**src/rtl/decode_pkg.sv**
```systemverilog
// Shared decode definitions: opcodes, ALU funct codes, instruction field
// positions and the decoded bundle handed to the ALU.
package decode_pkg;

  localparam int OPC_W   = 6;
  localparam int FUNCT_W = 6;
  localparam int IMM_W   = 16;
  localparam int RIDX_W  = 5;
  localparam int XLEN    = 32;

  localparam logic [OPC_W-1:0] OP_RTYPE = 6'd0;
  localparam logic [OPC_W-1:0] OP_ADDI  = 6'd1;
  localparam logic [OPC_W-1:0] OP_SUBI  = 6'd2;
  localparam logic [OPC_W-1:0] OP_ANDI  = 6'd3;
  localparam logic [OPC_W-1:0] OP_ORI   = 6'd4;
  localparam logic [OPC_W-1:0] OP_SLLI  = 6'd5;
  localparam logic [OPC_W-1:0] OP_SRLI  = 6'd6;

  localparam logic [FUNCT_W-1:0] FN_ADD = 6'd0;
  localparam logic [FUNCT_W-1:0] FN_SUB = 6'd1;
  localparam logic [FUNCT_W-1:0] FN_AND = 6'd2;
  localparam logic [FUNCT_W-1:0] FN_OR  = 6'd3;
  localparam logic [FUNCT_W-1:0] FN_XOR = 6'd4;
  localparam logic [FUNCT_W-1:0] FN_NOR = 6'd5;
  localparam logic [FUNCT_W-1:0] FN_SLT = 6'd6;
  localparam logic [FUNCT_W-1:0] FN_SLL = 6'd7;
  localparam logic [FUNCT_W-1:0] FN_SRL = 6'd8;

  localparam int OPC_HI   = 31;
  localparam int OPC_LO   = 26;
  localparam int RS_HI    = 25;
  localparam int RS_LO    = 21;
  localparam int RT_HI    = 20;
  localparam int RT_LO    = 16;
  localparam int RD_HI    = 15;
  localparam int RD_LO    = 11;
  localparam int FUNCT_HI = 5;
  localparam int FUNCT_LO = 0;
  localparam int IMM_HI   = 15;
  localparam int IMM_LO   = 0;

  typedef struct packed {
    logic [OPC_W-1:0]   opcode;
    logic [XLEN-1:0]    a;
    logic [XLEN-1:0]    b;
    logic [IMM_W-1:0]   imm;
    logic [FUNCT_W-1:0] funct;
    logic [RIDX_W-1:0]  dest;
    logic               dest_we;
  } bundle_t;

  function automatic logic op_legal(input logic [OPC_W-1:0] op);
    return op <= OP_SRLI;
  endfunction

endpackage

```
**src/rtl/decode_stage_regfile.sv**
```systemverilog
// Two-read, one-write register file with hardwired zero register and
// write-through bypass so a same-cycle writeback is visible to readers.
module regfile_2r1w #(
  parameter int NREG = 32,
  parameter int DW   = 32,
  parameter int AW   = $clog2(NREG)
) (
  input  logic          clk,
  input  logic          rst,
  input  logic          wb_en,
  input  logic [AW-1:0] wb_addr,
  input  logic [DW-1:0] wb_data,
  input  logic [AW-1:0] ra0,
  input  logic [AW-1:0] ra1,
  output logic [DW-1:0] rd0,
  output logic [DW-1:0] rd1
);

  logic [DW-1:0] mem [NREG];

  always_ff @(posedge clk or posedge rst) begin
    if (rst) begin
      for (int i = 0; i < NREG; i++) mem[i] <= '0;
    end else if (wb_en && wb_addr != '0) begin
      mem[wb_addr] <= wb_data;
    end
  end

  always_comb begin
    rd0 = '0;
    rd1 = '0;
    if (ra0 != '0) rd0 = (wb_en && wb_addr == ra0) ? wb_data : mem[ra0];
    if (ra1 != '0) rd1 = (wb_en && wb_addr == ra1) ? wb_data : mem[ra1];
  end

endmodule

```
**src/rtl/decode_stage.sv**
```systemverilog
// Decode / operand-fetch stage: splits instructions, reads operands, tracks
// in-flight destinations in a busy scoreboard and feeds a one-entry ALU slot.
module decode_stage
  import decode_pkg::*;
#(
  parameter int NREG   = 32,
  parameter int DW     = 32,
  parameter int SCNT_W = 16
) (
  input  logic              clk,
  input  logic              rst,
  input  logic              in_valid,
  output logic              in_ready,
  input  logic [31:0]       instr,
  input  logic              wb_en,
  input  logic [$clog2(NREG)-1:0] wb_addr,
  input  logic [DW-1:0]     wb_data,
  output logic              out_valid,
  input  logic              out_ready,
  output logic [5:0]        opcode,
  output logic [DW-1:0]     a,
  output logic [DW-1:0]     b,
  output logic [15:0]       imm,
  output logic [5:0]        funct,
  output logic [$clog2(NREG)-1:0] dest,
  output logic              dest_we,
  output logic              illegal_op,
  output logic [SCNT_W-1:0] stall_cnt
);

  localparam int AW = $clog2(NREG);

  function automatic logic [SCNT_W-1:0] sat_inc(input logic [SCNT_W-1:0] v);
    return (&v) ? v : v + 1'b1;
  endfunction

  logic [OPC_W-1:0] op_p0;
  logic [AW-1:0]    rs_p0, rt_p0, rd_p0;
  logic             legal_p0, uses_rt_p0;
  logic [DW-1:0]    rs_val_p0, rt_val_p0;
  logic             rs_wait_p0, rt_wait_p0, hazard_p0, accept_p0;
  bundle_t          bnd_p0;
  logic [NREG-1:0]  busy_q, busy_d;

  bundle_t          bundle_p1;
  logic             vld_p1, ill_p1;
  logic [SCNT_W-1:0] scnt_p1;

  // Stage p0: field split, operand read, hazard check
  assign op_p0      = instr[OPC_HI:OPC_LO];
  assign rs_p0      = instr[RS_HI:RS_LO];
  assign rt_p0      = instr[RT_HI:RT_LO];
  assign rd_p0      = instr[RD_HI:RD_LO];
  assign legal_p0   = op_legal(op_p0);
  assign uses_rt_p0 = (op_p0 == OP_RTYPE);

  regfile_2r1w #(.NREG(NREG), .DW(DW), .AW(AW)) u_rf (
    .clk     (clk),
    .rst     (rst),
    .wb_en   (wb_en),
    .wb_addr (wb_addr),
    .wb_data (wb_data),
    .ra0     (rs_p0),
    .ra1     (rt_p0),
    .rd0     (rs_val_p0),
    .rd1     (rt_val_p0)
  );

  // A writeback landing this cycle resolves the dependency through the bypass.
  assign rs_wait_p0 = (rs_p0 != '0) && busy_q[rs_p0] && !(wb_en && wb_addr == rs_p0);
  assign rt_wait_p0 = uses_rt_p0 && (rt_p0 != '0) && busy_q[rt_p0]
                      && !(wb_en && wb_addr == rt_p0);
  // Kept independent of in_valid so in_ready never combinationally follows it.
  assign hazard_p0  = legal_p0 && (rs_wait_p0 || rt_wait_p0);

  assign in_ready  = !rst && (!vld_p1 || out_ready) && !hazard_p0;
  assign accept_p0 = in_valid && in_ready;

  always_comb begin
    bnd_p0.opcode  = op_p0;
    bnd_p0.a       = rs_val_p0;
    bnd_p0.b       = uses_rt_p0 ? rt_val_p0 : '0;
    bnd_p0.imm     = instr[IMM_HI:IMM_LO];
    bnd_p0.funct   = instr[FUNCT_HI:FUNCT_LO];
    bnd_p0.dest    = uses_rt_p0 ? rd_p0 : rt_p0;
    bnd_p0.dest_we = legal_p0 && (bnd_p0.dest != '0);
  end

  // Set after clear so a new claim on a register wins over its retiring write.
  always_comb begin
    busy_d = busy_q;
    if (wb_en && wb_addr != '0) busy_d[wb_addr] = 1'b0;
    if (accept_p0 && bnd_p0.dest_we) busy_d[bnd_p0.dest] = 1'b1;
  end

  always_ff @(posedge clk or posedge rst) begin
    if (rst) busy_q <= '0;
    else     busy_q <= busy_d;
  end

  // Stage p1: registered ALU slot
  always_ff @(posedge clk or posedge rst) begin
    if (rst) begin
      vld_p1    <= 1'b0;
      ill_p1    <= 1'b0;
      scnt_p1   <= '0;
      bundle_p1 <= '0;
    end else begin
      ill_p1 <= accept_p0 && !legal_p0;
      if (in_valid && hazard_p0) scnt_p1 <= sat_inc(scnt_p1);
      if (accept_p0 && legal_p0) begin
        vld_p1    <= 1'b1;
        bundle_p1 <= bnd_p0;
      end else if (out_ready) begin
        vld_p1 <= 1'b0;
      end
    end
  end

  assign out_valid  = vld_p1;
  assign opcode     = bundle_p1.opcode;
  assign a          = bundle_p1.a;
  assign b          = bundle_p1.b;
  assign imm        = bundle_p1.imm;
  assign funct      = bundle_p1.funct;
  assign dest       = bundle_p1.dest;
  assign dest_we    = bundle_p1.dest_we;
  assign illegal_op = ill_p1;
  assign stall_cnt  = scnt_p1;

endmodule

```
**config.mk**
```make
export PLATFORM = ihp-sg13g2
export DESIGN_NAME = decode_stage
export DESIGN_NICKNAME = d
export VERILOG_FILES = /design/src/rtl/decode_pkg.sv /design/src/rtl/decode_stage_regfile.sv /design/src/rtl/decode_stage.sv
export SDC_FILE = /design/constraint.sdc
export NUM_CORES = 2
export LEC_CHECK = 0
export ABC_AREA = 1
export BUFFER_PORTS_ARGS = -buffer_cell sg13g2_buf_2
export CAP_MARGIN = 20
export CORE_ASPECT_RATIO = 1.25
export CORE_MARGIN = 20
export CORE_UTILIZATION = 45
export DETAILED_ROUTE_END_ITERATION = 8
export SETUP_SLACK_MARGIN = 0.02
export SLEW_MARGIN = 0
export SYNTH_ARGS = -nofsm -noshare
export SYNTH_HDL_FRONTEND = slang
export SYNTH_SLANG_ARGS = --single-unit
```
**constraint.sdc**
```tcl
create_clock -name clk -period 27.2 [get_ports clk]
set_clock_uncertainty 0.2 [all_clocks]
set_input_delay 4.08 -clock clk [delete_from_list [all_inputs] [get_ports clk]]
set_output_delay 4.08 -clock clk [all_outputs]
set_load 0.005 [all_outputs]
```
Word-level counts from Yosys, hierarchy flattened
Index checks and enable logic that the tools add are counted.

$add $sub $neg: 1. Magnitude comparators: 11. Equality and inequality tests: 2. Multiplexer cells: 27. Bitwise logic cells: 7. Reduce and logical (&&, ||, !) cells: 36.

Operator list (number): $bwmux W1024 (1); $mux W32 (12); $bmux W32 S5 (2); $demux W32 S5 (1); $and A32 B32 Y32 (1); $not A32 Y32 (1); $or A32 B32 Y32 (1); $lt A5 B6 Y1 const B (4); $logic_and A1 B1 Y1 (20); $reduce_bool A5 Y1 (4); $ge A6 B6 Y1 const B (3); $not A5 Y6 (3); $add A16 B1 Y16 const B (1); $reduce_and A16 Y1 (1); $bmux W1 S5 (2); $demux W1 S5 (2); $eq A5 B5 Y1 (2); $ge A5 B1 Y1 const B (2); $le A6 B3 Y1 const B (1); $logic_not A1 Y1 (6); $logic_not A6 Y1 (1); $lt A6 B1 Y1 const B (1); $mux W1 (6); $mux W5 (1); other kinds (4) (5).

Register bits after elaboration: 1172. Input bits: 74. Output and inout port bits: 117. Logic and storage cells: 127.

Depth between registers and ports, before layout
Depth after elaboration: 11. Gate-level depth with buffers: 20. Mapped depth without buffers: 17.

By module
Synthesis repeated with hierarchy kept, for this count alone.

Cell total of the unflattened synthesis: 9318. Area, all modules: 128237.9 sq um.

By module, submodules not included: regfile_2r1w (times used 1, cells each 8436, area an instance 115299.5 sq um, sequential area each 48596.9 sq um); decode_stage (times used 1, cells each 882, area an instance 12938.4 sq um, sequential area each 6907.4 sq um).

Worst setup path before layout
Ideal clock, no wire load.

Path type: input port to output port. From: input rst. To: output in_ready. Arrival: 21.269 ns. Data required time: 22.920 ns. Setup slack: 1.651 ns. Stages on the path: 6. Path buffers: 3. Cells stage by stage: inv_1 o21ai_1 buf_1 a21oi_1 buf_2 buf_4.

Word-level cells in the longest chain between the ends: 3.

Ends and longest elaborated chain: start, declared (line decode_stage.sv:11) `input logic rst,`; $logic_not A1 Y1 (no source line); $logic_and A1 B1 Y1 (2 in a row) (line decode_stage.sv:76) `assign in_ready = !rst && (!vld_p1 || out_ready) && !hazard_p0;`; end, declared (line decode_stage.sv:13) `output logic in_ready,`.

Every way passes these cells.

Final worst setup path
From: input instr[22]. To: output in_ready.

Word-level cells in the longest chain between the ends: 8. Elaborated cells on any way between the ends: 12. Those cells by class: eq/ne (1); mux (2); reduce/logical (9).

Ends and longest elaborated chain: start, declared (line decode_stage.sv:14) `input logic [31:0] instr,`; $bmux W1 S5 or $eq A5 B5 Y1 (tied branches) (line decode_stage.sv:70) `assign rs_wait_p0 = (rs_p0 != '0) && busy_q[rs_p0] && !(wb_en && wb_addr == rs_p0);`; $mux W1 (not written as such) or $logic_and A1 B1 Y1 (tied branches) (line decode_stage.sv:70); $logic_and A1 B1 Y1 or $logic_not A1 Y1 (tied branches) (line decode_stage.sv:70); $logic_and A1 B1 Y1 (*) (line decode_stage.sv:70); $logic_or A1 B1 Y1 (*) (line decode_stage.sv:74) `assign hazard_p0 = legal_p0 && (rs_wait_p0 || rt_wait_p0);`; $logic_and A1 B1 Y1 (*) (line decode_stage.sv:74); $logic_not A1 Y1 (*) (line decode_stage.sv:76); $logic_and A1 B1 Y1 (*) (line decode_stage.sv:76).

Every way passes the cells marked *; elsewhere a longest branch is shown, timed or not. The select of a mux whose other input is x is not followed.

==> impl_metrics.py <==
metrics = {
    "timing": {
        "tightest_slew_ns": 0.830,
        "drv_fanout": 1,
        "period_minus_slack_ns": 10.76,
        "report.final.hold_viol_count": 0,
        "worst_hold_slack_ns": 0.0724,
        "maximum_operating_frequency_ghz": 0.0930,
        "post-route-period-util_pct": 39.5,
        "finalSetupViolCount": 0,
        "tns_ns": 0,
        "slew_violations": 0,
        "rsz0062_at_grt": "no",
        "max-slew-margin-rel_pct": 66.9,
    },
    "setup_path": {
        "timing.critical_path.to_type": "output port",
        "worst_setup_path_end": "in_ready",
        "terminus_of_the_critical_flop_to_flop_path": "b[26]",
        "timing.critical_path.fanout_max": 8,
        "crit_required_ns": 22.92,
        "path_delay_family": "simple AND/OR/NAND/NOR gates",
        "crit_start": "instr[22]",
        "critical_path.cell_chain": "buf_2 > buf_1 > nor2_1 > buf_1 > nand3_1 > nor2_1 > nor2_1 > nand2_1 > nand2_1 > nand3_1 > nand2_1 > a21oi_1 > buf_2",
        "crit_arrival_ns": 6.48,
        "cp_slowest_stage_delay_ns": 0.56,
        "critical_path_class": "in2out",
        "reg2reg_from": "busy_q[29]",
        "crit_path_top_delay_cell": "nor2_1",
        "timing.reg2reg.setup_slack_ns": 23.98,
        "cp.buffers_inverters": 4,
        "reg2reg_depth": 18,
        "critical_path_start_type": "primary input",
        "timing.critical_path.depth": 13,
    },
    "global_route": {
        "grt_pass1_vias": 59700,
        "grt_antenna_before_repair": 3,
        "grt_pass1_wl_mm": 499,
        "grtUsageTotal_pct": 15.0,
        "grt_overflow_total": 0,
        "pin_count_of_the_biggest_net_entering_global_routing": 17,
    },
    "cells_and_area": {
        "final_net_count": 8744,
        "syn2layout_area_growth_pct": 11.8,
        "post_route_cells_drive_above_1_share_pct": 5.07,
        "final_cell_count_no_fill": 8683,
        "nFillCells": 14300,
        "antenna-diode-count": 0,
    },
    "logic_synthesis": {
        "ys_seq_elements": 1133,
        "synth.top_cells.by_area": "dfrbpq_1 (49%), o21ai_1 (14%), nand2_1 (11%), a21oi_1 (4.9%), buf_1 (3.7%)",
        "leading_area_contributor_after_synthesis": "dfrbpq_1",
        "yosys.area_share.simple_pct": 17.7,
        "post-synth-top-area-fraction_pct": 49.2,
        "postSynthAreaPerCell_um2": 14.4,
        "compound_gate_portion_of_the_synthesized_area_pct": 24.1,
        "syn_inst": 7855,
        "synthXorXnorAreaFrac_pct": 0.245,
        "synth_fp_nets": 7929,
        "synth.mux.area_fraction_pct": 0.386,
        "synth_sequential_area_ratio_pct": 49.2,
        "synth.yosys.warnings": 1,
        "post_synth_instance_area_um2": 113000,
        "distinct_cell_type_count_of_the_synthesized_netlist": 34,
        "synth_comb_area_leader": "compound AO/OA/AOI/OAI gates",
    },
    "power_and_ir_drop": {
        "report.power.total_mw": 5.02,
        "peakVddDrop_v": 0.00107,
        "seqPwrFrac_pct": 55.9,
        "netSwitchingPower_mw": 1.06,
        "p_leak_nw": 8360,
        "comb_power_share_pct": 11.1,
        "intPower_mw": 3.96,
        "pwr-share-clk_pct": 33.0,
        "power_density_over_the_cells_nw_per_um2": 39.8,
        "power.share.switching_pct": 21.1,
    },
    "flow_run": {
        "max_cap_viol_count": 0,
    },
    "min_path": {
        "class_of_the_most_critical_hold_timing_path": "reg2reg",
    },
    "floorplanning": {
        "die_h_um": 600,
        "floorplan.die.width_um": 488,
        "ios": 191,
        "core_area_um2": 249000,
        "num_rows": 147,
        "nWellTaps": 0,
        "dieArea_um2": 293000,
        "effective_utilization_at_floorplan_pct": 45.4,
    },
    "outcome": {
        "run_status": "finished with violations",
        "violations_in_the_final_reports": "max-fanout violations",
    },
    "drt": {
        "vias_per_cell": 7.53,
        "via_count": 65400,
        "drc": 0,
        "drt_pass1_iterations": 5,
        "wire_per_inst_um": 40.5,
        "metal3WireLength_mm": 152,
        "drt.antenna.violating_nets": 0,
        "drt_iter0_markers": 7033,
        "wl_metal4_mm": 43.9,
        "routedLengthmetal2_mm": 154,
        "route.final.wire_length_mm": 352,
    },
    "clock_network": {
        "post_cts_hold_buffer_count": 0,
        "numCtsBuffers": 191,
        "cts_buffer_depth": 4,
        "postCtsSetupRepairBufs": 0,
        "cts_repair_resize_count": 0,
        "cts_clk_pin_slew_worst_paths_ns": 0.02,
        "numClockSinks": 1133,
        "source_to_sink_clock_delay_at_the_later_pin_of_the_worst_skew_pair_ns": 0.44,
        "clock_tree.root_cell": "buf_16",
        "tritoncts": "done",
        "cts_htree_levels": 5,
    },
    "place": {
        "routabilityCongestion": 0.593,
        "numPlacedInstances": 8477,
        "place.port_buffers": 190,
        "place.detailed.hpwl_mm": 274,
    },
}
==> Yosys cell counts (all sizes together) <==
cell type,count
a21o,115
a21oi,610
a221oi,86
a22oi,285
and2,4
and3,1
buf,787
dfrbpq,1133
inv,513
mux2,24
nand2,1665
nand2b,154
nand3,384
nand3b,5
nand4,69
nor2,178
nor2b,30
nor3,40
nor4,6
o21ai,1746
or2,1
xnor2,9
xor2,10
==> kinds of logic after synthesis <==
family                    after synthesis
muxes                                  24
xor gates and xnor gates               19
DFF                                  1133
and+or+nand+nor                      2537
buffers and inverters                1300
AOI/OAI and AO/OA                    2842
==> worst min-delay path by stage <==
| stage | start | endpoint | slack [ns] | depth (start not counted) |
|---|---|---|---|---|
| 6_report | opcode[4] | opcode[4] | 0.07 | 1 |
| 5_1_grt | opcode[3] | opcode[3] | 0.09 | 1 |
| 4_1_cts | opcode[5] | opcode[5] | 0.08 | 1 |
| 3_5_place_dp | opcode[4] | opcode[4] | 0.07 | 1 |
| 3_3_place_gp | opcode[5] | opcode[5] | 0.07 | 1 |
| 2_1_floorplan | opcode[3] | opcode[3] | 0.06 | 1 |
==> worst reg2reg max path: stages (launching register included) <==
cell and delay, ns:
dfrbpq_1 0.17, inv_1 0.10, nand2_1 0.07, nand3_1 0.05, nor2b_1 0.13, nor2_1 0.07, nand2_1 0.04, nand2_1 0.05
nand3_1 0.05, nand2_1 0.15, nor4_1 0.67, buf_1 0.31, buf_1 0.19, buf_1 0.15, buf_1 0.18, buf_1 0.19
buf_1 0.16, nand2_1 0.07, o21ai_1 0.05
==> per-layer routing <==
layer   GRT usage [%]  share of wire, %  up-vias
Metal5         0.0579              0.53        -
Metal4           2.60                12      204
Metal3           23.5                43     4684
Metal2           35.1                44    31300
Metal1              -                 -    29200
==> state kept, by name, summed over array words and instances (netlist names), 6 cells and up <==
| register | cells |
|---|---|
| imm | 11 |
| stall_cnt | 16 |
| b | 32 |
| opcode | 6 |
| busy_q | 31 |
| a | 32 |
| u_rf.mem | 992 |
==> cell usage in the layout (no fill, tap or decap), drive strengths merged <==
master and instances:
and2 4, inv 513, nand2b 154, dfrbpq 1133, nor4 6, a22oi 285, xnor2 9, nor2 178
nor3 40, or2 1, nand4 69, a221oi 86, xor2 10, nand2 1665, nand3 384, a21o 115
a21oi 610, o21ai 1746, nor2b 30, buf 1615, and3 1, mux2 24, nand3b 5
==> cell type report <==
cell class | instances | area [µm²] | area share (%)
multi-input cells | 5422 | 47900 | 38.0
flip-flops and latches | 1133 | 55500 | 44.0
inverters | 513 | 2820 | 2.23
clock buffers | 206 | 9320 | 7.39
repair buffers | 1409 | 10600 | 8.38
==> through the flow <==
step	instance area [µm²]	worst slack, ns	utilization (%)
2_1_floorplan	113000	1.65	-
3_5_place_dp	117000	16.52	47.0
3_3_place_gp	117000	16.61	47.0
5_1_grt	126000	16.33	50.7
4_1_cts	126000	16.52	50.7
6_report	126000	16.44	50.7
==> power by group through the flow <==
stage | clock network (mW) | logic (mW) | registers (mW)
after floorplan | 0 | 0.368 | 2.94
after global placement | 0 | 0.526 | 2.81
after detailed placement | 0 | 0.540 | 2.82
after CTS | 1.64 | 0.543 | 2.80
after global routing | 1.70 | 0.613 | 2.83
final | 1.66 | 0.556 | 2.81
Note: power is estimated with default switching activity, not from simulation.
